Note: the PDK is modified. The flow below ran on IHP SG13G2 with a modified .lib file, in which the cells' delays, pin capacitances and power were randomly rescaled. The results are therefore not those of the original IHP SG13G2. The other PDK files (.lef, .gds, wire RC) are unchanged.

`src/rtl/cenn_threshold_postproc_pkg.sv`:
```
// Shared types and helpers for the CeNN threshold post-processor.
// Build option CENN_AUTO_REPEAT_EN enables button auto-repeat in cenn_button_debounce.
package cenn_pkg;

  typedef enum logic [1:0] {
    IDLE      = 2'd0,
    DEB_PRESS = 2'd1,
    HELD      = 2'd2,
    DEB_REL   = 2'd3
  } btn_state_t;

  // Returned 32 bits wide so callers can compare without truncating; the value
  // always fits WIDTH_FIXED given the elaboration check in the top.
  function automatic logic signed [31:0] thr_value(input logic signed [31:0] idx,
                                                   input int step);
    return idx * step;
  endfunction

endpackage

```
`src/rtl/cenn_threshold_postproc_if.sv`:
```
// Pixel stream bus between the PE stage (master) and the post-processor (slave).
interface cenn_threshold_postproc_if #(
  parameter int NUM_TAPS    = 2,
  parameter int WIDTH_FIXED = 15,
  parameter int WIDTH_RGB   = 8
);
  logic                            in_valid;
  logic [NUM_TAPS*WIDTH_FIXED-1:0] out_cenn;
  logic                            out_valid;
  logic [NUM_TAPS*WIDTH_RGB-1:0]   black_white;

  modport master (output in_valid, out_cenn, input out_valid, black_white);
  modport slave  (input in_valid, out_cenn, output out_valid, black_white);
endinterface

```
`src/rtl/cenn_threshold_postproc_debounce.sv`:
```
// Button synchroniser + debounce FSM producing a 1-cycle step per accepted press.
// With CENN_AUTO_REPEAT_EN, a held button also steps every REPEAT_CYCLES.
module cenn_button_debounce
  import cenn_pkg::*;
#(
  parameter int DEBOUNCE_CYCLES = 1000000,
  parameter int REPEAT_CYCLES   = 25000000
) (
  input  logic clk,
  input  logic reset,
  input  logic button,
  output logic step
);
  localparam int CW = (DEBOUNCE_CYCLES > 2) ? $clog2(DEBOUNCE_CYCLES) : 1;
  localparam logic [CW-1:0] CNT_LAST = CW'(DEBOUNCE_CYCLES - 1);

  logic [1:0]   sync_q;
  logic         btn_s;
  btn_state_t   state;
  logic [CW-1:0] cnt;
  logic         press_step;

  assign btn_s = sync_q[1];

  always_ff @(posedge clk or posedge reset) begin
    if (reset) sync_q <= 2'b00;
    else       sync_q <= {sync_q[0], button};
  end

  always_ff @(posedge clk or posedge reset) begin
    if (reset) begin
      state      <= IDLE;
      cnt        <= '0;
      press_step <= 1'b0;
    end else begin
      press_step <= 1'b0;
      case (state)
        IDLE: if (btn_s) begin
          state <= DEB_PRESS;
          cnt   <= '0;
        end
        DEB_PRESS: begin
          if (!btn_s) state <= IDLE;
          else if (cnt == CNT_LAST) begin
            state      <= HELD;
            press_step <= 1'b1;
          end else cnt <= cnt + 1'b1;
        end
        HELD: if (!btn_s) begin
          state <= DEB_REL;
          cnt   <= '0;
        end
        DEB_REL: begin
          if (btn_s) state <= HELD;
          else if (cnt == CNT_LAST) state <= IDLE;
          else cnt <= cnt + 1'b1;
        end
        default: state <= IDLE;
      endcase
    end
  end

`ifdef CENN_AUTO_REPEAT_EN
  localparam int RW = (REPEAT_CYCLES > 2) ? $clog2(REPEAT_CYCLES) : 1;
  localparam logic [RW-1:0] REP_LAST = RW'(REPEAT_CYCLES - 1);

  logic [RW-1:0] rep_cnt;
  logic          rep_step;

  // Gate on btn_s so the release edge itself never fires a repeat.
  always_ff @(posedge clk or posedge reset) begin
    if (reset) begin
      rep_cnt  <= '0;
      rep_step <= 1'b0;
    end else begin
      rep_step <= 1'b0;
      if (state == HELD && btn_s) begin
        if (rep_cnt == REP_LAST) begin
          rep_cnt  <= '0;
          rep_step <= 1'b1;
        end else rep_cnt <= rep_cnt + 1'b1;
      end else rep_cnt <= '0;
    end
  end

  assign step = press_step | rep_step;
`else
  assign step = press_step;
`endif

endmodule

```
`src/rtl/cenn_threshold_postproc.sv`:
```
// Binarises NUM_TAPS signed PE outputs against one button-adjustable threshold.
// Optional auto-repeat on the buttons via CENN_AUTO_REPEAT_EN.
module cenn_threshold_postproc
  import cenn_pkg::*;
#(
  parameter int WIDTH_FIXED     = 15,
  parameter int BIT_FRACTIONAL  = 9,
  parameter int WIDTH_RGB       = 8,
  parameter int NUM_TAPS        = 2,
  parameter int LED_WIDTH       = 5,
  parameter int THR_STEP        = 64,
  parameter int DEBOUNCE_CYCLES = 1000000,
  parameter int REPEAT_CYCLES   = 25000000
) (
  input  logic                          clk,
  input  logic                          reset,
  input  logic                          press_UP,
  input  logic                          press_DOWN,
  cenn_threshold_postproc_if.slave      pix,
  output logic [LED_WIDTH-1:0]          led
);
  localparam int STAGES = 2;
  localparam logic signed [LED_WIDTH-1:0] IDX_MAX = {1'b0, {(LED_WIDTH-1){1'b1}}};
  localparam logic signed [LED_WIDTH-1:0] IDX_MIN = {1'b1, {(LED_WIDTH-1){1'b0}}};

  if (THR_STEP * (2 ** (LED_WIDTH-1)) > 2 ** (WIDTH_FIXED-1)) begin : g_bad_param
    $error("cenn_threshold_postproc: THR_STEP range exceeds WIDTH_FIXED");
  end

  logic up_step, dn_step;

  cenn_button_debounce #(.DEBOUNCE_CYCLES(DEBOUNCE_CYCLES), .REPEAT_CYCLES(REPEAT_CYCLES))
    u_up (.clk(clk), .reset(reset), .button(press_UP),   .step(up_step));
  cenn_button_debounce #(.DEBOUNCE_CYCLES(DEBOUNCE_CYCLES), .REPEAT_CYCLES(REPEAT_CYCLES))
    u_dn (.clk(clk), .reset(reset), .button(press_DOWN), .step(dn_step));

  logic signed [LED_WIDTH-1:0] thr_idx;

  always_ff @(posedge clk or posedge reset) begin
    if (reset) thr_idx <= '0;
    else if (up_step && !dn_step && thr_idx != IDX_MAX) thr_idx <= thr_idx + 1'b1;
    else if (dn_step && !up_step && thr_idx != IDX_MIN) thr_idx <= thr_idx - 1'b1;
  end

  assign led = thr_idx;

  logic signed [31:0] thr;
  assign thr = thr_value(32'(thr_idx), THR_STEP);

  logic [NUM_TAPS-1:0] ge_d, ge_q;

  for (genvar k = 0; k < NUM_TAPS; k++) begin : g_tap
    logic signed [WIDTH_FIXED-1:0] tap;
    assign tap     = pix.out_cenn[k*WIDTH_FIXED +: WIDTH_FIXED];
    assign ge_d[k] = 32'(tap) >= thr;
  end

  logic [STAGES:1]               vld_pipe;
  logic [NUM_TAPS*WIDTH_RGB-1:0] bw_q;

  always_ff @(posedge clk or posedge reset) begin
    if (reset) begin
      vld_pipe <= '0;
      ge_q     <= '0;
      bw_q     <= '0;
    end else begin
      vld_pipe <= {vld_pipe[STAGES-1:1], pix.in_valid};
      ge_q     <= ge_d;
      // Invalid slots leave the last pixel on the bus.
      if (vld_pipe[1])
        for (int k = 0; k < NUM_TAPS; k++)
          bw_q[k*WIDTH_RGB +: WIDTH_RGB] <= {WIDTH_RGB{ge_q[k]}};
    end
  end

  assign pix.out_valid   = vld_pipe[STAGES];
  assign pix.black_white = bw_q;

endmodule
```
`src/flat_wrapper.sv`:
```
// flat-port wrapper written by rule: the top's interface ports become plain ports
module cenn_threshold_postproc_flat import cenn_pkg::*;
#(
  parameter int WIDTH_FIXED     = 15,
  parameter int BIT_FRACTIONAL  = 9,
  parameter int WIDTH_RGB       = 8,
  parameter int NUM_TAPS        = 2,
  parameter int LED_WIDTH       = 5,
  parameter int THR_STEP        = 64,
  parameter int DEBOUNCE_CYCLES = 1000000,
  parameter int REPEAT_CYCLES   = 25000000
)
  (clk, reset, press_UP, press_DOWN, led, pix_in_valid, pix_out_cenn, pix_out_valid, pix_black_white);
  cenn_threshold_postproc_if #(.NUM_TAPS(NUM_TAPS), .WIDTH_FIXED(WIDTH_FIXED), .WIDTH_RGB(WIDTH_RGB)) pix_i ();
  input  logic clk;
  input  logic reset;
  input  logic press_UP;
  input  logic press_DOWN;
  output logic [LED_WIDTH-1:0] led;
  input wire logic [$bits(pix_i.in_valid)-1:0] pix_in_valid;
  input wire logic [$bits(pix_i.out_cenn)-1:0] pix_out_cenn;
  output wire logic [$bits(pix_i.out_valid)-1:0] pix_out_valid;
  output wire logic [$bits(pix_i.black_white)-1:0] pix_black_white;
  assign pix_i.in_valid = pix_in_valid;
  assign pix_i.out_cenn = pix_out_cenn;
  assign pix_out_valid = pix_i.out_valid;
  assign pix_black_white = pix_i.black_white;
  cenn_threshold_postproc #(.WIDTH_FIXED(WIDTH_FIXED), .BIT_FRACTIONAL(BIT_FRACTIONAL), .WIDTH_RGB(WIDTH_RGB), .NUM_TAPS(NUM_TAPS), .LED_WIDTH(LED_WIDTH), .THR_STEP(THR_STEP), .DEBOUNCE_CYCLES(DEBOUNCE_CYCLES), .REPEAT_CYCLES(REPEAT_CYCLES)) u_core (.clk(clk), .reset(reset), .press_UP(press_UP), .press_DOWN(press_DOWN), .pix(pix_i), .led(led));
endmodule
```
`config.mk`:
```
export PLATFORM = ihp-sg13g2
export DESIGN_NAME = cenn_threshold_postproc_flat
export DESIGN_NICKNAME = d
export VERILOG_FILES = /design/src/rtl/cenn_threshold_postproc_pkg.sv /design/src/rtl/cenn_threshold_postproc_if.sv /design/src/rtl/cenn_threshold_postproc_debounce.sv /design/src/rtl/cenn_threshold_postproc.sv /design/src/flat_wrapper.sv
export SDC_FILE = /design/constraint.sdc
export NUM_CORES = 1
export LEC_CHECK = 0
export BUFFER_PORTS_ARGS = -buffer_cell sg13g2_buf_1
export CORE_ASPECT_RATIO = 1.75
export CORE_UTILIZATION = 62
export CTS_CLUSTER_DIAMETER = 30
export DETAILED_ROUTE_END_ITERATION = 8
export GPL_TIMING_DRIVEN = 0
export LIB_FILES = /design/modified/sg13g2_stdcell_typ_1p20V_25C.lib
export PLACE_DENSITY_LB_ADDON = 0.25
export SETUP_SLACK_MARGIN = 0.2
export SYNTH_ARGS = -nofsm -noshare
export SYNTH_HDL_FRONTEND = slang
export SYNTH_HIERARCHICAL = 1
export SYNTH_SLANG_ARGS = --single-unit
```
`constraint.sdc`:
```
create_clock -name clk -period 4.5 [get_ports clk]
set_input_delay 0.45 -clock clk [delete_from_list [all_inputs] [get_ports clk]]
set_output_delay 0.45 -clock clk [all_outputs]
set_load 0.05 [all_outputs]
```
`ihp-sg13g2_excerpts/config.mk`:
```
# Excerpt of ihp-sg13g2/config.mk
# A value set with ?= is a default, which the design's own settings replace.
export DONT_USE_CELLS += \
sg13g2_lgcp_1 \
sg13g2_sighold \
sg13g2_slgcp_1 \
sg13g2_dfrbp_2
export MIN_ROUTING_LAYER    ?= Metal2
export MAX_ROUTING_LAYER    ?= Metal5
```
`ihp-sg13g2_excerpts/tech.lef`:
```
# Excerpt of ihp-sg13g2/lef/sg13g2_tech.lef
LAYER Metal1
  TYPE ROUTING ;
  DIRECTION HORIZONTAL ;
  PITCH 0.42 ;
  WIDTH 0.16 ;
END Metal1
LAYER Metal2
  TYPE ROUTING ;
  DIRECTION VERTICAL ;
  PITCH 0.48 ;
  WIDTH 0.20 ;
END Metal2
LAYER Metal3
  TYPE ROUTING ;
  DIRECTION HORIZONTAL ;
  PITCH 0.42 ;
  WIDTH 0.20 ;
END Metal3
LAYER Metal4
  TYPE ROUTING ;
  DIRECTION VERTICAL ;
  PITCH 0.48 ;
  WIDTH 0.20 ;
END Metal4
LAYER Metal5
  TYPE ROUTING ;
  DIRECTION HORIZONTAL ;
  PITCH 0.42 ;
  WIDTH 0.20 ;
END Metal5
# Excerpt of ihp-sg13g2/lef/sg13g2_stdcell.lef
SITE CoreSite
  CLASS CORE ;
  SIZE 0.48 BY 3.78 ;
END CoreSite
```
`ihp-sg13g2_excerpts/setRC.tcl`:
```
# Excerpt of ihp-sg13g2/setRC.tcl
# kohm/um and pF/um, for estimates until the routed wires are extracted.
set_layer_rc -layer Metal2 -resistance 2.53519E-03 -capacitance 1.69121E-04
set_layer_rc -layer Metal3 -resistance 1.54329E-03 -capacitance 1.82832E-04
set_layer_rc -layer Metal4 -resistance 6.31424E-04 -capacitance 1.66454E-04
set_layer_rc -layer Metal5 -resistance 6.84051E-04 -capacitance 8.57431E-05
set_wire_rc -signal -resistance 2.07259E-03 -capacitance 1.73072E-04
set_wire_rc -clock -resistance 2.48603E-03 -capacitance 1.44812E-04
```
`ihp-sg13g2_excerpts/modified/cells.lib`:
```
/* modified .lib (not the original values) */
/* An excerpt, not the whole library; the values are the modified ones that the flow read. It holds,
   for a selection of cell families, the type with the most instances after synthesis of run 1. It
   also covers part of the worst setup path after layout of run 1. Some of that path's arcs have
   their delay table, with only the index points near the path's slews and loads. Further tables are
   examples, with their first few index points only. Everything else is left out. */
/* /design/modified/sg13g2_stdcell_typ_1p20V_25C.lib (modified) */
library (sg13g2_stdcell_typ_1p20V_25C) {
  delay_model : table_lookup;
  capacitive_load_unit (1,pf);
  leakage_power_unit : "1pW";
  time_unit : "1ns";
  voltage_unit : "1V";
  input_threshold_pct_fall : 50;
  input_threshold_pct_rise : 50;
  nom_voltage : 1.2;
  output_threshold_pct_fall : 50;
  output_threshold_pct_rise : 50;
  slew_lower_threshold_pct_fall : 20;
  slew_lower_threshold_pct_rise : 20;
  slew_upper_threshold_pct_fall : 80;
  slew_upper_threshold_pct_rise : 80;
  power_lut_template (POWER_7x7ds1) {
    variable_1 : input_transition_time;
    variable_2 : total_output_net_capacitance;
  }
  lu_table_template (TIMING_DELAY_7x7ds1) {
    variable_1 : input_net_transition;
    variable_2 : total_output_net_capacitance;
  }
  power_lut_template (passive_POWER_7x1ds1) {
    variable_1 : input_transition_time;
  }
  cell (sg13g2_a21oi_1) {
    area : 9.072;
    cell_leakage_power : 123.635;
    pin (Y) {
      direction : "output";
      function : "!((A1*A2)+B1)";
      timing () {
        related_pin : "A1";
        timing_sense : negative_unate;
        timing_type : combinational;
        cell_rise (TIMING_DELAY_7x7ds1) {
          index_1 ("0.0186, 0.0966");
          index_2 ("0.001, 0.0234");
          values ( \
            "0.0497248, 0.189425", \
            "0.0770067, 0.223832" \
          );
        }
      }
    }
    pin (A1) {
      direction : "input";
      capacitance : 0.00241114;
    }
    pin (A2) {
      direction : "input";
      capacitance : 0.00243959;
    }
    pin (B1) {
      direction : "input";
      capacitance : 0.00230263;
    }
  }
  cell (sg13g2_and2_1) {
    area : 9.072;
    cell_leakage_power : 200.911;
    pin (X) {
      direction : "output";
      function : "(A*B)";
      timing () {
        related_pin : "A";
        timing_sense : positive_unate;
        timing_type : combinational;
        cell_rise (TIMING_DELAY_7x7ds1) {
          index_1 ("0.0186, 0.0966");
          index_2 ("0.001, 0.0234");
          values ( \
            "0.0696124, 0.141836", \
            "0.103412, 0.176657" \
          );
        }
      }
    }
    pin (A) {
      direction : "input";
      capacitance : 0.00261884;
    }
    pin (B) {
      direction : "input";
      capacitance : 0.0026122;
    }
  }
  cell (sg13g2_buf_1) {
    area : 7.2576;
    cell_leakage_power : 110.317;
    pin (X) {
      direction : "output";
      function : "A";
      timing () {
        related_pin : "A";
        timing_sense : positive_unate;
        timing_type : combinational;
        cell_rise (TIMING_DELAY_7x7ds1) {
          index_1 ("0.0186, 0.0966, 0.174");
          index_2 ("0.001, 0.0234, 0.039");
          values ( \
            "0.0467188, 0.108396, 0.149358", \
            "0.0779958, 0.140274, 0.181302", \
            "0.0975607, 0.160532, 0.201482" \
          );
        }
      }
    }
    pin (A) {
      direction : "input";
      capacitance : 0.0026029;
    }
  }
  cell (sg13g2_dfrbpq_1) {
    area : 48.9888;
    cell_leakage_power : 852.562;
    pin (Q) {
      direction : "output";
      function : "IQ";
      timing () {
        related_pin : "CLK";
        timing_sense : non_unate;
        timing_type : rising_edge;
        cell_fall (TIMING_DELAY_7x7ds1) {
          index_1 ("0.0186, 0.0966, 0.174");
          index_2 ("0.001, 0.0234, 0.039");
          values ( \
            "0.169714, 0.23003, 0.268104", \
            "0.211083, 0.271538, 0.309763", \
            "0.238895, 0.299318, 0.337501" \
          );
        }
      }
    }
    pin (CLK) {
      direction : "input";
      capacitance : 0.00310204;
      internal_power () {
        rise_power (passive_POWER_7x1ds1) {
          index_1 ("0.0186, 0.0966, 0.174");
          values ( \
            "0.00662808, 0.0063963, 0.00641214" \
          );
        }
      }
    }
    pin (D) {
      direction : "input";
      capacitance : 0.00158997;
    }
    pin (RESET_B) {
      direction : "input";
      capacitance : 0.00569706;
    }
    ff (IQ,IQN) {
      clear : "RESET_B'";
      clocked_on : "CLK";
      next_state : "D";
    }
  }
  cell (sg13g2_inv_1) {
    area : 5.4432;
    cell_leakage_power : 81.2741;
    pin (Y) {
      direction : "output";
      function : "!(A)";
    }
    pin (A) {
      direction : "input";
      capacitance : 0.0031542;
    }
  }
  cell (sg13g2_inv_2) {
    area : 7.2576;
    pin (Y) {
      direction : "output";
      function : "!(A)";
      timing () {
        related_pin : "A";
        timing_sense : negative_unate;
        timing_type : combinational;
        cell_fall (TIMING_DELAY_7x7ds1) {
          index_1 ("0.3294, 0.6408");
          index_2 ("0.001, 0.0468, 0.078");
          values ( \
            "0.0533935, 0.199857, 0.256423", \
            "0.0681084, 0.274012, 0.350841" \
          );
        }
      }
    }
    pin (A) {
      direction : "input";
      capacitance : 0.00624237;
    }
  }
  cell (sg13g2_mux2_1) {
    area : 18.144;
    cell_leakage_power : 327.631;
    pin (X) {
      direction : "output";
      function : "(!S*A0)+(S*A1)";
      timing () {
        related_pin : "A0";
        timing_sense : positive_unate;
        timing_type : combinational;
        cell_rise (TIMING_DELAY_7x7ds1) {
          index_1 ("0.0186, 0.0966");
          index_2 ("0.001, 0.0234");
          values ( \
            "0.10809, 0.204709", \
            "0.156678, 0.253753" \
          );
        }
      }
    }
    pin (A0) {
      direction : "input";
      capacitance : 0.00247469;
    }
    pin (A1) {
      direction : "input";
      capacitance : 0.0025673;
    }
    pin (S) {
      direction : "input";
      capacitance : 0.00449478;
    }
  }
  cell (sg13g2_nand4_1) {
    area : 10.8864;
    cell_leakage_power : 184.059;
    pin (Y) {
      direction : "output";
      function : "!(A*B*C*D)";
      timing () {
        related_pin : "B";
        timing_sense : negative_unate;
        timing_type : combinational;
        cell_fall (TIMING_DELAY_7x7ds1) {
          index_1 ("0.0966, 0.174");
          index_2 ("0.0234, 0.039, 0.0648");
          values ( \
            "0.317784, 0.4567, 0.686237", \
            "0.352102, 0.492039, 0.721395" \
          );
        }
      }
      internal_power () {
        related_pin : "D";
        rise_power (POWER_7x7ds1) {
          index_1 ("0.0186, 0.0966, 0.174");
          index_2 ("0.001, 0.0234");
          values ( \
            "0.00224156, 0.00220555", \
            "0.00204737, 0.00212565", \
            "0.0020691, 0.0020722" \
          );
        }
      }
    }
    pin (A) {
      direction : "input";
      capacitance : 0.00258393;
    }
    pin (B) {
      direction : "input";
      capacitance : 0.00270931;
    }
    pin (C) {
      direction : "input";
      capacitance : 0.00272616;
    }
    pin (D) {
      direction : "input";
      capacitance : 0.00269941;
    }
  }
  cell (sg13g2_nor2_1) {
    area : 7.2576;
    cell_leakage_power : 109.459;
    pin (Y) {
      direction : "output";
      function : "!(A+B)";
      internal_power () {
        related_pin : "B";
        rise_power (POWER_7x7ds1) {
          index_1 ("0.0186, 0.0966");
          index_2 ("0.001, 0.0234, 0.039");
          values ( \
            "0.00212556, 0.00252312, 0.00252551", \
            "0.00204618, 0.0022821, 0.0023159" \
          );
        }
      }
    }
    pin (A) {
      direction : "input";
      capacitance : 0.00319271;
    }
    pin (B) {
      direction : "input";
      capacitance : 0.00306501;
    }
  }
  cell (sg13g2_nor4_2) {
    area : 21.7728;
    pin (Y) {
      direction : "output";
      function : "!(A+B+C+D)";
      timing () {
        related_pin : "D";
        timing_sense : negative_unate;
        timing_type : combinational;
        cell_rise (TIMING_DELAY_7x7ds1) {
          index_1 ("0.0186, 0.0966");
          index_2 ("0.001, 0.0468");
          values ( \
            "0.0734738, 0.401099", \
            "0.102114, 0.431327" \
          );
        }
      }
    }
    pin (A) {
      direction : "input";
      capacitance : 0.00604682;
    }
    pin (B) {
      direction : "input";
      capacitance : 0.00600302;
    }
    pin (C) {
      direction : "input";
      capacitance : 0.00595566;
    }
    pin (D) {
      direction : "input";
      capacitance : 0.00581067;
    }
  }
  cell (sg13g2_o21ai_1) {
    area : 9.072;
    cell_leakage_power : 183.628;
    pin (Y) {
      direction : "output";
      function : "!((A1+A2)*B1)";
      timing () {
        related_pin : "A2";
        timing_sense : negative_unate;
        timing_type : combinational;
        cell_rise (TIMING_DELAY_7x7ds1) {
          index_1 ("0.0966, 0.174, 0.3294, 0.6408");
          index_2 ("0.001, 0.0234");
          values ( \
            "0.151184, 0.433426", \
            "0.186692, 0.493287", \
            "0.237921, 0.604566", \
            "0.313528, 0.782234" \
          );
        }
      }
    }
    pin (A1) {
      direction : "input";
      capacitance : 0.00364127;
    }
    pin (A2) {
      direction : "input";
      capacitance : 0.00360785;
    }
    pin (B1) {
      direction : "input";
      capacitance : 0.0034664;
    }
  }
  cell (sg13g2_or2_2) {
    area : 10.8864;
    pin (X) {
      direction : "output";
      function : "(A+B)";
      timing () {
        related_pin : "B";
        timing_sense : positive_unate;
        timing_type : combinational;
        cell_fall (TIMING_DELAY_7x7ds1) {
          index_1 ("0.0966, 0.174");
          index_2 ("0.001, 0.0468, 0.078");
          values ( \
            "0.1753, 0.268285, 0.312936", \
            "0.208288, 0.302943, 0.347883" \
          );
        }
      }
    }
    pin (A) {
      direction : "input";
      capacitance : 0.00216136;
    }
    pin (B) {
      direction : "input";
      capacitance : 0.00200959;
    }
  }
  cell (sg13g2_or4_1) {
    area : 14.5152;
    cell_leakage_power : 147.69;
    pin (X) {
      direction : "output";
      function : "(A+B+C+D)";
    }
    pin (A) {
      direction : "input";
      capacitance : 0.00227731;
    }
    pin (B) {
      direction : "input";
      capacitance : 0.00219749;
    }
    pin (C) {
      direction : "input";
      capacitance : 0.00216866;
    }
    pin (D) {
      direction : "input";
      capacitance : 0.00209642;
    }
  }
  cell (sg13g2_xor2_1) {
    area : 14.5152;
    cell_leakage_power : 195.906;
    pin (X) {
      direction : "output";
      function : "(A^B)";
      timing () {
        related_pin : "A";
        timing_sense : non_unate;
        timing_type : combinational;
        cell_rise (TIMING_DELAY_7x7ds1) {
          index_1 ("0.0186, 0.0966");
          index_2 ("0.001, 0.0234, 0.039");
          values ( \
            "0.0998345, 0.324134, 0.477756", \
            "0.148477, 0.380404, 0.534526" \
          );
        }
      }
    }
    pin (A) {
      direction : "input";
      capacitance : 0.00580272;
    }
    pin (B) {
      direction : "input";
      capacitance : 0.00518697;
    }
  }
}
```
# results with the modified .lib
Yosys cells after proc, flatten, opt, wreduce, memory -nomap -nowiden
Cells that the tools add are included.
{"block": "word_totals", "ff_bits": 68, "output_inout_bits": 22, "in_bits": 35, "wordCells": 87}
{"block": "classes", "magnitude_cmp": 2, "n_eq_ne": 22, "muxes": 34, "reduce_logical": 13, "addsub": 4}
{"cell": "20-bit 2-to-1 mux", "n": 10}
{"cell": "20-bit case mux with 4 select lines", "n": 2}
{"cell": "20-bit by 1-bit adder with 20-bit output, second input constant", "n": 2}
{"cell": "20-bit equality test, second input constant", "n": 2}
{"cell": "15-bit by 11-bit >= comparator with 1-bit output", "n": 2}
{"cell": "2-bit 2-to-1 mux", "n": 12}
{"cell": "2-bit != test, second input constant", "n": 8}
{"cell": "2-bit case mux with 4 select lines", "n": 2}
{"cell": "4-bit AND reduction", "n": 4}
{"cell": "3-bit != test, second input constant", "n": 4}
{"cell": "5-bit 2-to-1 mux", "n": 2}
{"cell": "5-bit != test, second input constant", "n": 2}
{"cell": "2-bit equality test, second input constant", "n": 4}
{"cell": "1-bit 2-to-1 mux", "n": 6}
{"cell": "5-bit by 1-bit adder with 5-bit output, second input constant", "n": 1}
{"cell": "5-bit by 1-bit subtractor with 5-bit output, second input constant", "n": 1}
{"cell": "2-bit by 1-bit equality test with 1-bit output, second input constant", "n": 2}
{"cell": "1-bit logical AND", "n": 4}
{"cell": "2-bit logical NOT", "n": 2}
{"cell": "1-bit logical NOT", "n": 2}
{"cell": "2-bit nonzero test", "n": 1}

Logic depth before layout (Yosys ltp)
Gate-level depths: netlist of run 1.
{"block": "logic_depth", "ltp_word": 5, "depth_mapped": 6}

Cells and area by module
The synthesis of run 1 kept the hierarchy.
{"mod": "cenn_button_debounce", "cells_per_inst": 146, "seq_area_each_um2": 1224.7, "area_per_inst_um2": 2411.3, "instances": 2}
{"mod": "cenn_threshold_postproc", "cells_per_inst": 113, "seq_area_each_um2": 538.9, "area_per_inst_um2": 1509.5, "instances": 1}

Worst setup path before layout of run 1
No wires, ideal clock.
{"block": "synth_path", "kind": "reg-to-reg", "start": "register u_core.u_dn.state[1]", "end": "register u_core.u_dn.cnt[7]", "setup_time_ns": 0.128, "setup_slack_ns": 2.967, "arrival_ns": 1.404, "required_time_ns": 4.372, "path_stages_with_launch": 7, "n_path_buf": 1, "cell_sequence": "dfrbpq_1 > xor2_1 > and4_1 > buf_2 > o21ai_1 > mux2_1 > and2_1"}
{"block": "synth_via", "elab_chain_cells": 3, "elab_cells_between_ends": 10}
{"element": "start: declaration", "line": "cenn_threshold_postproc_debounce.sv:19", "source": "btn_state_t state;"}
{"element": "start signal: assignment", "line": "cenn_threshold_postproc_debounce.sv:32", "source": "state <= IDLE;"}
{"element": "start signal: assignment", "line": "cenn_threshold_postproc_debounce.sv:39", "source": "state <= DEB_PRESS;"}
{"element": "start signal: assignment", "line": "cenn_threshold_postproc_debounce.sv:43", "source": "if (!btn_s) state <= IDLE;"}
{"element": "2-bit equality test (tied with other cells)", "line": "cenn_threshold_postproc_debounce.sv:37", "source": "case (state)"}
{"element": "2-bit != test (no line)"}
{"element": "4-bit AND reduction (no line)"}
{"element": "end signal: assignment", "line": "cenn_threshold_postproc_debounce.sv:47", "source": "end else cnt <= cnt + 1'b1;"}
{"element": "end signal: assignment", "line": "cenn_threshold_postproc_debounce.sv:56", "source": "else cnt <= cnt + 1'b1;"}
{"element": "end: declaration", "line": "cenn_threshold_postproc_debounce.sv:20", "source": "logic [CW-1:0] cnt;"}
Parallel ways exist; a longest one is shown, timed or not.
A chain may end at the register's enable or synchronous reset.

Final worst setup path of run 1
{"block": "layout_path", "start": "register u_core.u_up.cnt[12]", "end": "register u_core.u_up.cnt[1]"}
{"block": "layout_via", "elab_chain_cells": 4, "elab_cells_between_ends": 5}
{"element": "start: declaration", "line": "cenn_threshold_postproc_debounce.sv:20"}
{"element": "start signal: assignment", "line": "cenn_threshold_postproc_debounce.sv:47"}
{"element": "start signal: assignment", "line": "cenn_threshold_postproc_debounce.sv:56"}
{"element": "20-bit equality test (*)", "line": "cenn_threshold_postproc_debounce.sv:44, cenn_threshold_postproc_debounce.sv:55"}
{"element": "20-bit 2-to-1 mux (*)"}
{"element": "20-bit 2-to-1 mux (on tied branches)"}
{"element": "20-bit case mux with 4 select lines (*)"}
Mark *: on every way between the ends. The rest lies on a longest branch, timed or not. The select of a mux whose other input is x is not followed.

Use of the excerpt's cells after synthesis of run 1
{"cell_type": "dfrbpq_1", "n": 61, "area_um2": 2988.3}
{"cell_type": "nor2_1", "n": 38, "area_um2": 275.8}
{"cell_type": "inv_1", "n": 32, "area_um2": 174.2}
{"cell_type": "nand4_1", "n": 27, "area_um2": 293.9}
{"cell_type": "o21ai_1", "n": 23, "area_um2": 208.7}
{"cell_type": "buf_1", "n": 22, "area_um2": 159.7}
{"cell_type": "a21oi_1", "n": 21, "area_um2": 190.5}
{"cell_type": "mux2_1", "n": 12, "area_um2": 217.7}
{"cell_type": "and2_1", "n": 11, "area_um2": 99.8}
{"cell_type": "xor2_1", "n": 10, "area_um2": 145.2}
{"cell_type": "nor4_2", "n": 4, "area_um2": 87.1}
{"cell_type": "or4_1", "n": 4, "area_um2": 58.1}
{"cell_type": "or2_2", "n": 2, "area_um2": 21.8}
{"cell_type": "inv_2", "n": 2, "area_um2": 14.5}
{"cell_type": "types not in the excerpt (16)", "n": 136, "area_um2": 1397.0}
{"cell_type": "all cells", "n": 405, "area_um2": 6332.1}

Cell delays on the worst setup path of the routed design of run 1
With extracted wires. A load is pins plus wire; the timer also models wire resistance, so a delay can differ from the table's value at that load.
{"block": "layout_path_start", "kind": "reg-to-reg", "launch_clock_arrival_ns": 0.3219}
{"cell_type": "dfrbpq_1", "pins": "CLK -> Q", "edge_in_out": "rise -> fall", "wire_delay_in_ns": 0.0000, "input_slew_ns": 0.0293, "load_cap_pF": 0.0275, "arc_delay_ns": 0.2454, "out_arrival_ns": 0.5674}
{"cell_type": "or2_2", "pins": "B -> X", "edge_in_out": "fall -> fall", "wire_delay_in_ns": 0.0004, "input_slew_ns": 0.0988, "load_cap_pF": 0.0072, "arc_delay_ns": 0.1888, "out_arrival_ns": 0.7565}
{"cell_type": "nor4_2", "pins": "D -> Y", "edge_in_out": "fall -> rise", "wire_delay_in_ns": 0.0001, "input_slew_ns": 0.0466, "load_cap_pF": 0.0041, "arc_delay_ns": 0.1060, "out_arrival_ns": 0.8626}
{"cell_type": "nand4_1", "pins": "B -> Y", "edge_in_out": "rise -> fall", "wire_delay_in_ns": 0.0000, "input_slew_ns": 0.1169, "load_cap_pF": 0.0247, "arc_delay_ns": 0.3378, "out_arrival_ns": 1.2004}
{"cell_type": "o21ai_1", "pins": "A2 -> Y", "edge_in_out": "fall -> rise", "wire_delay_in_ns": 0.0005, "input_slew_ns": 0.3323, "load_cap_pF": 0.0212, "arc_delay_ns": 0.5705, "out_arrival_ns": 1.7715}
{"cell_type": "inv_2", "pins": "A -> Y", "edge_in_out": "rise -> fall", "wire_delay_in_ns": 0.0004, "input_slew_ns": 0.4850, "load_cap_pF": 0.0285, "arc_delay_ns": 0.1660, "out_arrival_ns": 1.9378}
{"cell_type": "o21ai_1", "pins": "A2 -> Y", "edge_in_out": "fall -> rise", "wire_delay_in_ns": 0.0006, "input_slew_ns": 0.1355, "load_cap_pF": 0.0036, "arc_delay_ns": 0.2030, "out_arrival_ns": 2.1414}
{"block": "layout_capture", "arrival_ns": 2.1414, "required_time_ns": 4.6531, "setup_slack_ns": 2.5117}

# results with the modified .lib
==> flow_summary.toml, run 1 <==
[outcome]
status = "finished, violations left"
violations = "max-fanout violations"

[synth]
synth.avg_cell_area_um2 = 15.6
syn-num-nets = 440
ys_top_cells_by_area = "dfrbpq_1 47%, nand4_1 4.6%, nor2_1 4.4%"
synth_cell_types = 30
yosys.area.top_type = "dfrbpq_1"
synthCells = 405
syn-cell-area_um2 = 6330
yosysTopAreaCellShare = 0.472
ys_seq_elements = 61
yosysWarnings = 6
ys_seq_area_frac = 0.472

[power]
netSwitchingPower_uw = 239
ir_drop_mv = 1.62
total_power_uw = 910
internal_power_uw = 671
p_leak_nw = 240
powerDensity_nw_per_um2 = 126
pwr-share-comb = 0.089
swShare = 0.262
p_clk_frac = 0.389
p_seq_frac = 0.522

[floorplanning]
die_w_um = 111
taps = 0
ios = 57
die-area_um2 = 18800
die_height_um = 169
core_area_um2 = 9750
initial_utilization = 0.650
rows = 34

[min_path]
holdCritPathClass = "in2reg"

[setup_path]
worstPathMaxFanout = 6
worstSetupPathType = "reg2reg"
cp.required_ps = 4650
cp.arrival_ps = 2140
startpoint_type = "register"
end_kind = "register"

[clock_network]
cts_tree = "done"
clockBufferDepth = 2
cts_made_buffers = 17
clk_pin_slew_ps = 30
clk_latency_ps = 320
htree_num_levels = 4
cts_setup_buffers = 0
cts_resized = 0
cts_hold_buf = 0
cts_root_buf = "buf_4"
cts_sinks = 61

[grt]
antenna_found_initial = 0
grt_pass1_vias = 2950
grt_first_pass_wirelength_um = 19100
overflow = 0
grt_max_degree = 17
grtUsageTotal = 0.0917

[layout]
syn_to_final_growth_pct = 13.9
design_area_um2 = 7210
drive_gt1_frac = 0.0735
nets = 524
antenna_cells = 0
final_core_util = 0.740

[sta]
drv_slew = 0
holdWs_ps = 207
finalSetupTns_ps = 0
grt_setup_unrepaired = "false"
period_needed_ps = 1990
max_freq_mhz = 503
hold_viol = 0
drv_fanout = 1
fin_crit_sh = 0.442
slew_headroom = 0.733
setup_viol = 0
worst_slew_pin_slew_ps = 670
fin_skew_ps = 4.26

[route]
wire_per_inst_um = 23.4
ant_nets = 0
drt_iter0_drc = 256
viasPerCell = 6.30
drt-pass1-iter-count = 4
drcViolationCount = 0
wl_um = 11500
num_vias = 3089

[job]
drv_cap = 0

[placed_design]
port_buffers = 44
place_area_um2 = 6800
dp_hpwl_um = 8840
place_congestion = 0.464
-- state kept, by name, summed over array words and instances (netlist names) --
signal / count
u_core/ge_q: 2
u_core/led: 5
u_core/pix.black_white: 2
u_core/u_dn/cnt: 20
u_core/u_dn/state: 2
u_core/u_dn/step: 1
u_core/u_dn/sync_q: 2
u_core/u_up/cnt: 20
u_core/u_up/state: 2
u_core/u_up/step: 1
u_core/u_up/sync_q: 2
u_core/vld_pipe: 2
-- through the flow --
| stage | setup slack, ps | std cells |
|---|---|---|
| after global routing | 2300 | 490 |
| after CTS | 2490 | 490 |
| final | 2510 | 490 |
| after detailed placement | 2500 | 470 |
| after global placement | 2550 | 449 |
| after floorplan | 2970 | 405 |
-- worst paths after layout --
path,startpoint,end,slack (ps),cells after the start
setup / recovery,u_core/u_up/cnt[12],u_core/u_up/cnt[1],2510,6
hold / removal,pix_in_valid,u_core/vld_pipe[1],210,1
setup reg to reg,u_core/u_up/cnt[12],u_core/u_up/cnt[1],2510,6
hold reg to reg,u_core/u_dn/sync_q[0],u_core/u_dn/sync_q[1],210,0
max in group asynchronous,reset,u_core/u_dn/cnt[16],3620,4
min in group asynchronous,reset,u_core/pix.black_white[7],450,2
-- per-layer routing --
layer   share of wire  GRT usage  wire (µm)
Metal5              0          0          0
Metal3           0.32     0.0988       3670
Metal4          0.064    0.00631        738
Metal2           0.62      0.286       7060
-- worst max-delay path: stages, from the launching register on --
cell and delay [ps]:
dfrbpq_1 250, or2_2 190, nor4_2 110, nand4_1 340, o21ai_1 570, inv_2 170, o21ai_1 200
-- logic make-up (layout without fill, tap and decap cells) --
family | Yosys count | after routing | synth area share
simple gates | 193 | 193 | 0.292
mux | 13 | 13 | 0.0404
flops | 61 | 61 | 0.472
buf+inv | 61 | 146 | 0.0622
xor+xnor | 18 | 18 | 0.0413
compound gates | 59 | 59 | 0.0922
-- synth_stat cells (all sizes together) --
master  instances
dfrbpq         61
nor2           38
inv            34
buf            27
nand4          27
nand3          25
o21ai          23
a21oi          21
nand2          20
nor2b          20
nor4           14
nor3           13
a21o           12
mux2           12
and2           11
nand2b         11
xor2           10
xnor2           8
and4            4
or3             4
or4             4
a22oi           3
or2             2
mux4            1
-- area by class of cell --
| cell class | count | area, µm² |
|---|---|---|
| inverter | 34 | 189 |
| fill | 467 | 2530 |
| clock inverter | 3 | 16.3 |
| multi-input combinational | 283 | 2950 |
| clock buffer | 17 | 392 |
| timing repair buffer | 65 | 472 |
| sequential | 61 | 2990 |
| buffer | 27 | 205 |
-- cell usage in the layout (no fill, tap or decap) --
cell type  Yosys  layout
xor2_1        10      10
mux4_1         1       1
nand2b_1      10      10
nor3_1        13      13
and4_1         4       4
nor4_2         4       4
nand2b_2       1       1
buf_8          0      16
nor2_1        38      38
a22oi_1        3       3
inv_2          2       2
nand4_1       27      27
nor2b_1       19      19
nor4_1        10      10
or3_1          4       4
nand2_1       16      16
nand2_2        4       4
dfrbpq_1      61      61
buf_2          5       5
o21ai_1       23      23
or2_2          2       2
xnor2_1        8       8
buf_4          0       1
a21o_1        12      12
inv_1         32      35
buf_1         22      87
mux2_1        12      12
and2_1        11      11
nand3_1       25      25
a21oi_1       21      21
or4_1          4       4
nor2b_2        1       1
-- power by group through the flow --
stage	logic, mW	registers (mW)	clock network (mW)
CTS	0.0819	0.474	0.361
global route	0.0897	0.478	0.388
detailed placement	0.0816	0.478	0
finish	0.0813	0.475	0.354
floorplan	0.0552	0.477	0
global placement	0.0745	0.477	0
No activity file was read; power rests on OpenSTA's default activity.
==> run 2, diff against run 1 <==
--- a/config.mk
+++ b/config.mk
@@ -5,9 +5,10 @@
 export SDC_FILE = /design/constraint.sdc
 export NUM_CORES = 1
 export LEC_CHECK = 0
+export ABC_AREA = 1
 export BUFFER_PORTS_ARGS = -buffer_cell sg13g2_buf_1
 export CORE_ASPECT_RATIO = 1.75
-export CORE_UTILIZATION = 62
+export CORE_UTILIZATION = 57
 export CTS_CLUSTER_DIAMETER = 30
 export DETAILED_ROUTE_END_ITERATION = 8
 export GPL_TIMING_DRIVEN = 0
==> constraint.sdc (replaced) <==
create_clock -name clk -period 2 [get_ports clk]
set_input_delay 0.2 -clock clk [delete_from_list [all_inputs] [get_ports clk]]
set_output_delay 0.2 -clock clk [all_outputs]
set_load 0.05 [all_outputs]
# results with the modified .lib
==> run 2 against run 1 <==
  * The run still ends with max-fanout violations unresolved
  * Utilization shrank 6.6 points
  * Sequential cell count is the same
  * Via count shrank 6.5%
  * Wire length shrank 8.7%
  * Critical endpoint is now u_core/u_dn/cnt[3]
==> flow_summary.toml, run 2 <==
[outcome]
status = "finished, violations left"
violations = "max-fanout violations"

[sta]
max_freq_mhz = 639
grt_setup_unrepaired = "false"
period_needed_ps = 1570
fin_crit_sh = 0.783
drv_slew = 0
setup_viol = 0
drv_fanout = 1
worst_slew_pin_slew_ps = 265
finalSetupTns_ps = 0
slew_headroom = 0.894
hold_viol = 0
fin_skew_ps = 4.04

[clock_network]
clk_latency_ps = 330
htree_num_levels = 4
cts_root_buf = "buf_4"
clockBufferDepth = 2
cts_tree = "done"
cts_resized = 0
cts_made_buffers = 17
cts_sinks = 61
clk_pin_slew_ps = 30

[synth]
ys_seq_elements = 61
ys_seq_area_frac = 0.501
yosysWarnings = 6
synth_cell_types = 27
yosys.area.top_type = "dfrbpq_1"
yosysTopAreaCellShare = 0.501
synth_most_common_cell = "dfrbpq_1"
syn-num-nets = 450
ys.flop_type = "dfrbpq_1"
synthCells = 415
synth.avg_cell_area_um2 = 14.4
synth.top_cells.by_count = "61 x dfrbpq_1, 60 x inv_1, 53 x nand2_1"
ys_top_cells_by_area = "dfrbpq_1 50%, nand2_1 6.5%, nor2_1 6.2%"
syn-cell-area_um2 = 5960

[grt]
grt_max_degree = 17
grt_first_pass_wirelength_um = 17300
grt_pass1_vias = 2802
antenna_found_initial = 0
overflow = 0
grtUsageTotal = 0.0827

[setup_path]
critical_path_buf_inv_count = 2
reg2reg_slack_ps = 430
end_kind = "register"
r2r_cells = 8
critPathTopFamily = "simple AND/OR/NAND/NOR gates"
startpoint_type = "register"
cp.arrival_ps = 1730
cp_cell_sequence = "nand2_2 -> nor3_1 -> nand3_1 -> nand2_2 -> nor2_2 -> buf_2 -> buf_1 -> nor3_1"
cp.required_ps = 2170
worstPathMaxFanout = 8
reg2reg_from = "u_core/u_dn/cnt[0]"
rr_endpoint = "u_core/u_dn/cnt[3]"
cp_slowest_cell = "nor3_1"
max_stage_delay_ps = 230
worstSetupPathType = "reg2reg"

[floorplanning]
rows = 35
initial_utilization = 0.587
core_area_um2 = 10200
taps = 0
die_w_um = 112
ios = 57
die-area_um2 = 19100
die_height_um = 170

[min_path]
min_path_cells = 2
min_to = "u_core/ge_q[1]"
hp-start = "pix_out_cenn[29]"
holdCritPathClass = "in2reg"

[route]
drcViolationCount = 0
dr_wl_metal4_um = 790
viasPerCell = 5.81
ant_nets = 0
top_layer = "Metal5"
wl_metal3_um = 3340
num_vias = 2889
drt-pass1-iter-count = 5
wire_per_inst_um = 21.1
wl_um = 10500
drt_iter0_drc = 184
wl_metal2_um = 6320

[placed_design]
dp_hpwl_um = 8420
place_congestion = 0.479
place_area_um2 = 6390
port_buffers = 44

[layout]
nets = 531
layout_commonest_cell = "buf_1"
drive_gt1_frac = 0.143
num-fill-cells = 522
antenna_cells = 0
final_core_util = 0.674
design_area_um2 = 6850
syn_to_final_growth_pct = 14.9
final_cell_mix = "73 x buf_1, 63 x inv_1, 61 x dfrbpq_1"

[power]
total_power_mw = 1.99
powerDensity_nw_per_um2 = 291
ir_drop_mv = 4.99
p_leak_nw = 299

[job]
drv_cap = 0
-- run 2: changes by cell type after synthesis, moves of 12 or more --
cell,delta
inv_1,+28
nand2_1,+37
nand4_1,-18
nand2_2,+20
nor2b_1,-12
nor2_1,+13
nor3_1,+26
-- run 2: through the flow --
| stage | setup slack, ps | cells | hold WS [ps] |
|---|---|---|---|
| after detailed placement | 382 | 474 | 208 |
| after CTS | 374 | 497 | 22.2 |
| after floorplan | 708 | 415 | 203 |
| after global routing | 257 | 497 | 16.5 |
| after global placement | 555 | 459 | 206 |
| final | 435 | 497 | 34.7 |
-- run 2: routing by layer --
metal   up-vias  global-route usage
Metal5        -                   0
Metal4        3             0.00970
Metal3      101              0.0944
Metal2     1249               0.246
Metal1     1536                   -
-- run 2: area by class of cell --
cell class,count,area [µm²],share of cell area
clock inverters,3,16.3,0.00239
multi-input cells,273,2490,0.363
flip-flops and latches,61,2990,0.437
clock buffers,17,392,0.0572
repair buffers,62,477,0.0697
plain buffers,16,120,0.0175
inverters,65,367,0.0535
-- run 2: how the worst max path moves through the flow --
| stage | slack, ps | cells past startpoint | endpoint | startpoint |
|---|---|---|---|---|
| floorplan | 710 | 12 | u_core/led[3] | u_core/led[3] |
| global placement | 550 | 8 | u_core/u_dn/cnt[4] | u_core/u_dn/cnt[0] |
| detailed placement | 380 | 8 | u_core/u_dn/cnt[3] | u_core/u_dn/cnt[0] |
| CTS | 370 | 8 | u_core/u_dn/cnt[3] | u_core/u_dn/cnt[0] |
| global route | 260 | 8 | u_core/u_dn/cnt[3] | u_core/u_dn/cnt[1] |
| finish | 430 | 8 | u_core/u_dn/cnt[3] | u_core/u_dn/cnt[0] |
-- run 2: report_power, final --
part	internal [mW]	switching [mW]
clock network	0.430	0.368
registers	1.01	0.0156
logic	0.0443	0.125
-- run 2: cells by family (layout without fill, tap and decap cells) --
kind of cell / after synthesis / after routing / share of synthesized area
buffers and inverters: 81 / 163 / 0.0816
AO/OA/AOI/OAI: 36 / 36 / 0.0578
multiplexers: 2 / 2 / 0.00609
flip-flops: 61 / 61 / 0.501
AND/OR/NAND/NOR: 231 / 231 / 0.343
XOR/XNOR: 4 / 4 / 0.00974
-- run 2: timing repair --
item,CTS,global route
endpoints found under the hold margin,3,0
hold buffers,3,0
setup buffers,0,0
==> run 3, diff against run 2 <==
==> constraint.sdc (replaced) <==
create_clock -name clk -period 1.53 [get_ports clk]
set_input_delay 0.153 -clock clk [delete_from_list [all_inputs] [get_ports clk]]
set_output_delay 0.153 -clock clk [all_outputs]
set_load 0.05 [all_outputs]
# results with the modified .lib
==> run 3 against run 2 <==
  * Combinational power up 65%
  * Sequential cell count is the same
  * First-iteration DRC count is 24% higher
  * Cell area increased by 15%
  * Global-route usage up 0.58 points
  * Worst hold slack lost 6.6 ps
  * Sequential power up 31%
  * Critical path depth grew 3
  * The flow still finishes with violations (max-fanout violations)
  * Clock skew grew 1.5 ps
  * Setup slack worse by 350 ps
  * Highest routed layer unchanged
  * Critical endpoint is now u_core/u_dn/cnt[17]
==> flow_summary.toml, run 3 (synthesis results as in run 2) <==
[route]
wire_per_inst_um = 23.3
drt-pass1-iter-count = 4
ant_nets = 0
viasPerCell = 6.03
dr_wl_metal4_um = 1390
wl_um = 13100
wl_metal2_um = 7770
wl_metal3_um = 3900
drcViolationCount = 0
drt_iter0_drc = 229
num_vias = 3375

[min_path]
holdCritPathClass = "in2reg"
min_to = "u_core/ge_q[1]"
min_path_cells = 3
hp-start = "pix_out_cenn[28]"

[outcome]
violations = "max-fanout violations"
status = "finished, violations left"

[setup_path]
rr_endpoint = "u_core/u_dn/cnt[17]"
cp.arrival_ps = 1620
reg2reg_from = "u_core/u_dn/cnt[0]"
r2r_cells = 11
end_kind = "register"
reg2reg_slack_ps = 90
worstPathMaxFanout = 3
startpoint_type = "register"
worstSetupPathType = "reg2reg"
cp.required_ps = 1710

[sta]
fin_ws_ps = 89.2
drv_slew = 0
fin_skew_ps = 5.54
slew_headroom = 0.902
fin_crit_sh = 0.942
hold_viol = 0
finalSetupTns_ps = 0
drv_fanout = 1
worst_slew_pin_slew_ps = 246
period_needed_ps = 1440
grt_setup_unrepaired = "true"
max_freq_mhz = 694
setup_viol = 0

[grt]
overflow = 0
grt_pass1_vias = 2930
grt_max_degree = 17
grt_first_pass_wirelength_um = 18600
grtUsageTotal = 0.0885
antenna_found_initial = 0

[power]
p_leak_nw = 255
pwr-share-comb = 0.105
powerDensity_nw_per_um2 = 341
p_clk_frac = 0.393
swShare = 0.264
internal_power_mw = 1.98
p_seq_frac = 0.502
ir_drop_mv = 5.14
netSwitchingPower_uw = 707

[floorplanning]
initial_utilization = 0.587
core_area_um2 = 10200
die-area_um2 = 19100
die_height_um = 170
taps = 0
rows = 35
die_w_um = 112
ios = 57

[clock_network]
cts_sinks = 61
cts_made_buffers = 17
cts_root_buf = "buf_4"
clockBufferDepth = 2
clk_latency_ps = 330
cts_tree = "done"
clk_pin_slew_ps = 30
htree_num_levels = 4

[layout]
final_cell_mix = "116 x buf_1, 48 x inv_1, 40 x nand2_2"
drive_gt1_frac = 0.364
antenna_cells = 0
nets = 594
num-fill-cells = 418
layout_commonest_cell = "buf_1"
syn_to_final_growth_pct = 32.1

[placed_design]
dp_slack_ps = -87.9
place_congestion = 0.479
port_buffers = 44
dp_hpwl_um = 8420

[job]
drv_cap = 0
[run 3: changes by cell type in the layout (fill, tap and decap cells not counted), sizes merged]
cell,previous run,this run
buf,92,154
dlygate4sd3,3,4
[run 3: layer usage]
layer   part of all wire  vias to the layer above  global-route usage
Metal5           0.00038                        -                   0
Metal4              0.11                        4             0.00896
Metal3              0.30                      201              0.0973
Metal1                 -                     1657                   -
Metal2              0.59                     1513               0.270
[run 3: worst max path at each step]
stage	from	endpoint	slack, ps	depth (start not counted)
after detailed placement	u_core/u_dn/cnt[0]	u_core/u_dn/cnt[3]	-90	8
after CTS	u_core/u_dn/sync_q[1]	u_core/u_dn/cnt[3]	160	7
after floorplan	u_core/led[3]	u_core/led[3]	240	12
after global routing	u_core/u_dn/cnt[0]	u_core/u_dn/cnt[17]	-3	11
final	u_core/u_dn/cnt[0]	u_core/u_dn/cnt[17]	90	11
after global placement	u_core/u_dn/cnt[0]	u_core/u_dn/cnt[4]	80	8
[run 3: layout make-up]
type	instances	area, µm²	share of cell area
Sequential cell	61	3050	0.387
Multi-Input combinational cell	273	2830	0.359
Timing Repair Buffer	125	1070	0.135
Inverter	65	405	0.0514
Clock buffer	17	392	0.0498
Buffer	16	120	0.0152
Clock inverter	3	16.3	0.00207
[run 3: per-stage QoR]
stage / hold WS (ps) / area (µm²) / cells / total power [mW] / utilization
after CTS: 19.0 / 7220 / 525 / 2.65 / 0.711
after global routing: 16.7 / 7870 / 560 / 2.80 / 0.775
after global placement: 206 / 6280 / 459 / 1.56 / 0.618
final: 28.1 / 7870 / 560 / 2.68 / 0.775
after floorplan: 188 / 5960 / 415 / 1.51 / -
after detailed placement: 208 / 6390 / 474 / 1.57 / 0.629
[run 3: what timing repair did]
action                                 in CTS  in global routing
resized for setup                          46                 94
endpoints found under the hold margin       4                  0
pin swaps                                  23                 43
setup buffers                              27                 35
hold buffers                                4                  0
setup endpoints to repair                  36                 45
[run 3: power by group through the flow]
stage               Sequential [mW]  Clock, mW  Combinational [mW]
finish                         1.35       1.05               0.281
global route                   1.35       1.15               0.302
CTS                            1.35       1.07               0.239
detailed placement             1.35          0               0.220
global placement               1.36          0               0.203
floorplan                      1.36          0               0.145
[run 3: worst max-delay path, cell delays in order, from the launching register on]
cell and delay [ps]:
dfrbpq_2 220, nand2_2 80, nor2_2 100, nand2_2 90, nor2_2 80, nand3_1 120
buf_1 100, nor2_2 110, nand2_2 110, nor2b_2 90, nor2_1 80, nor3_2 110
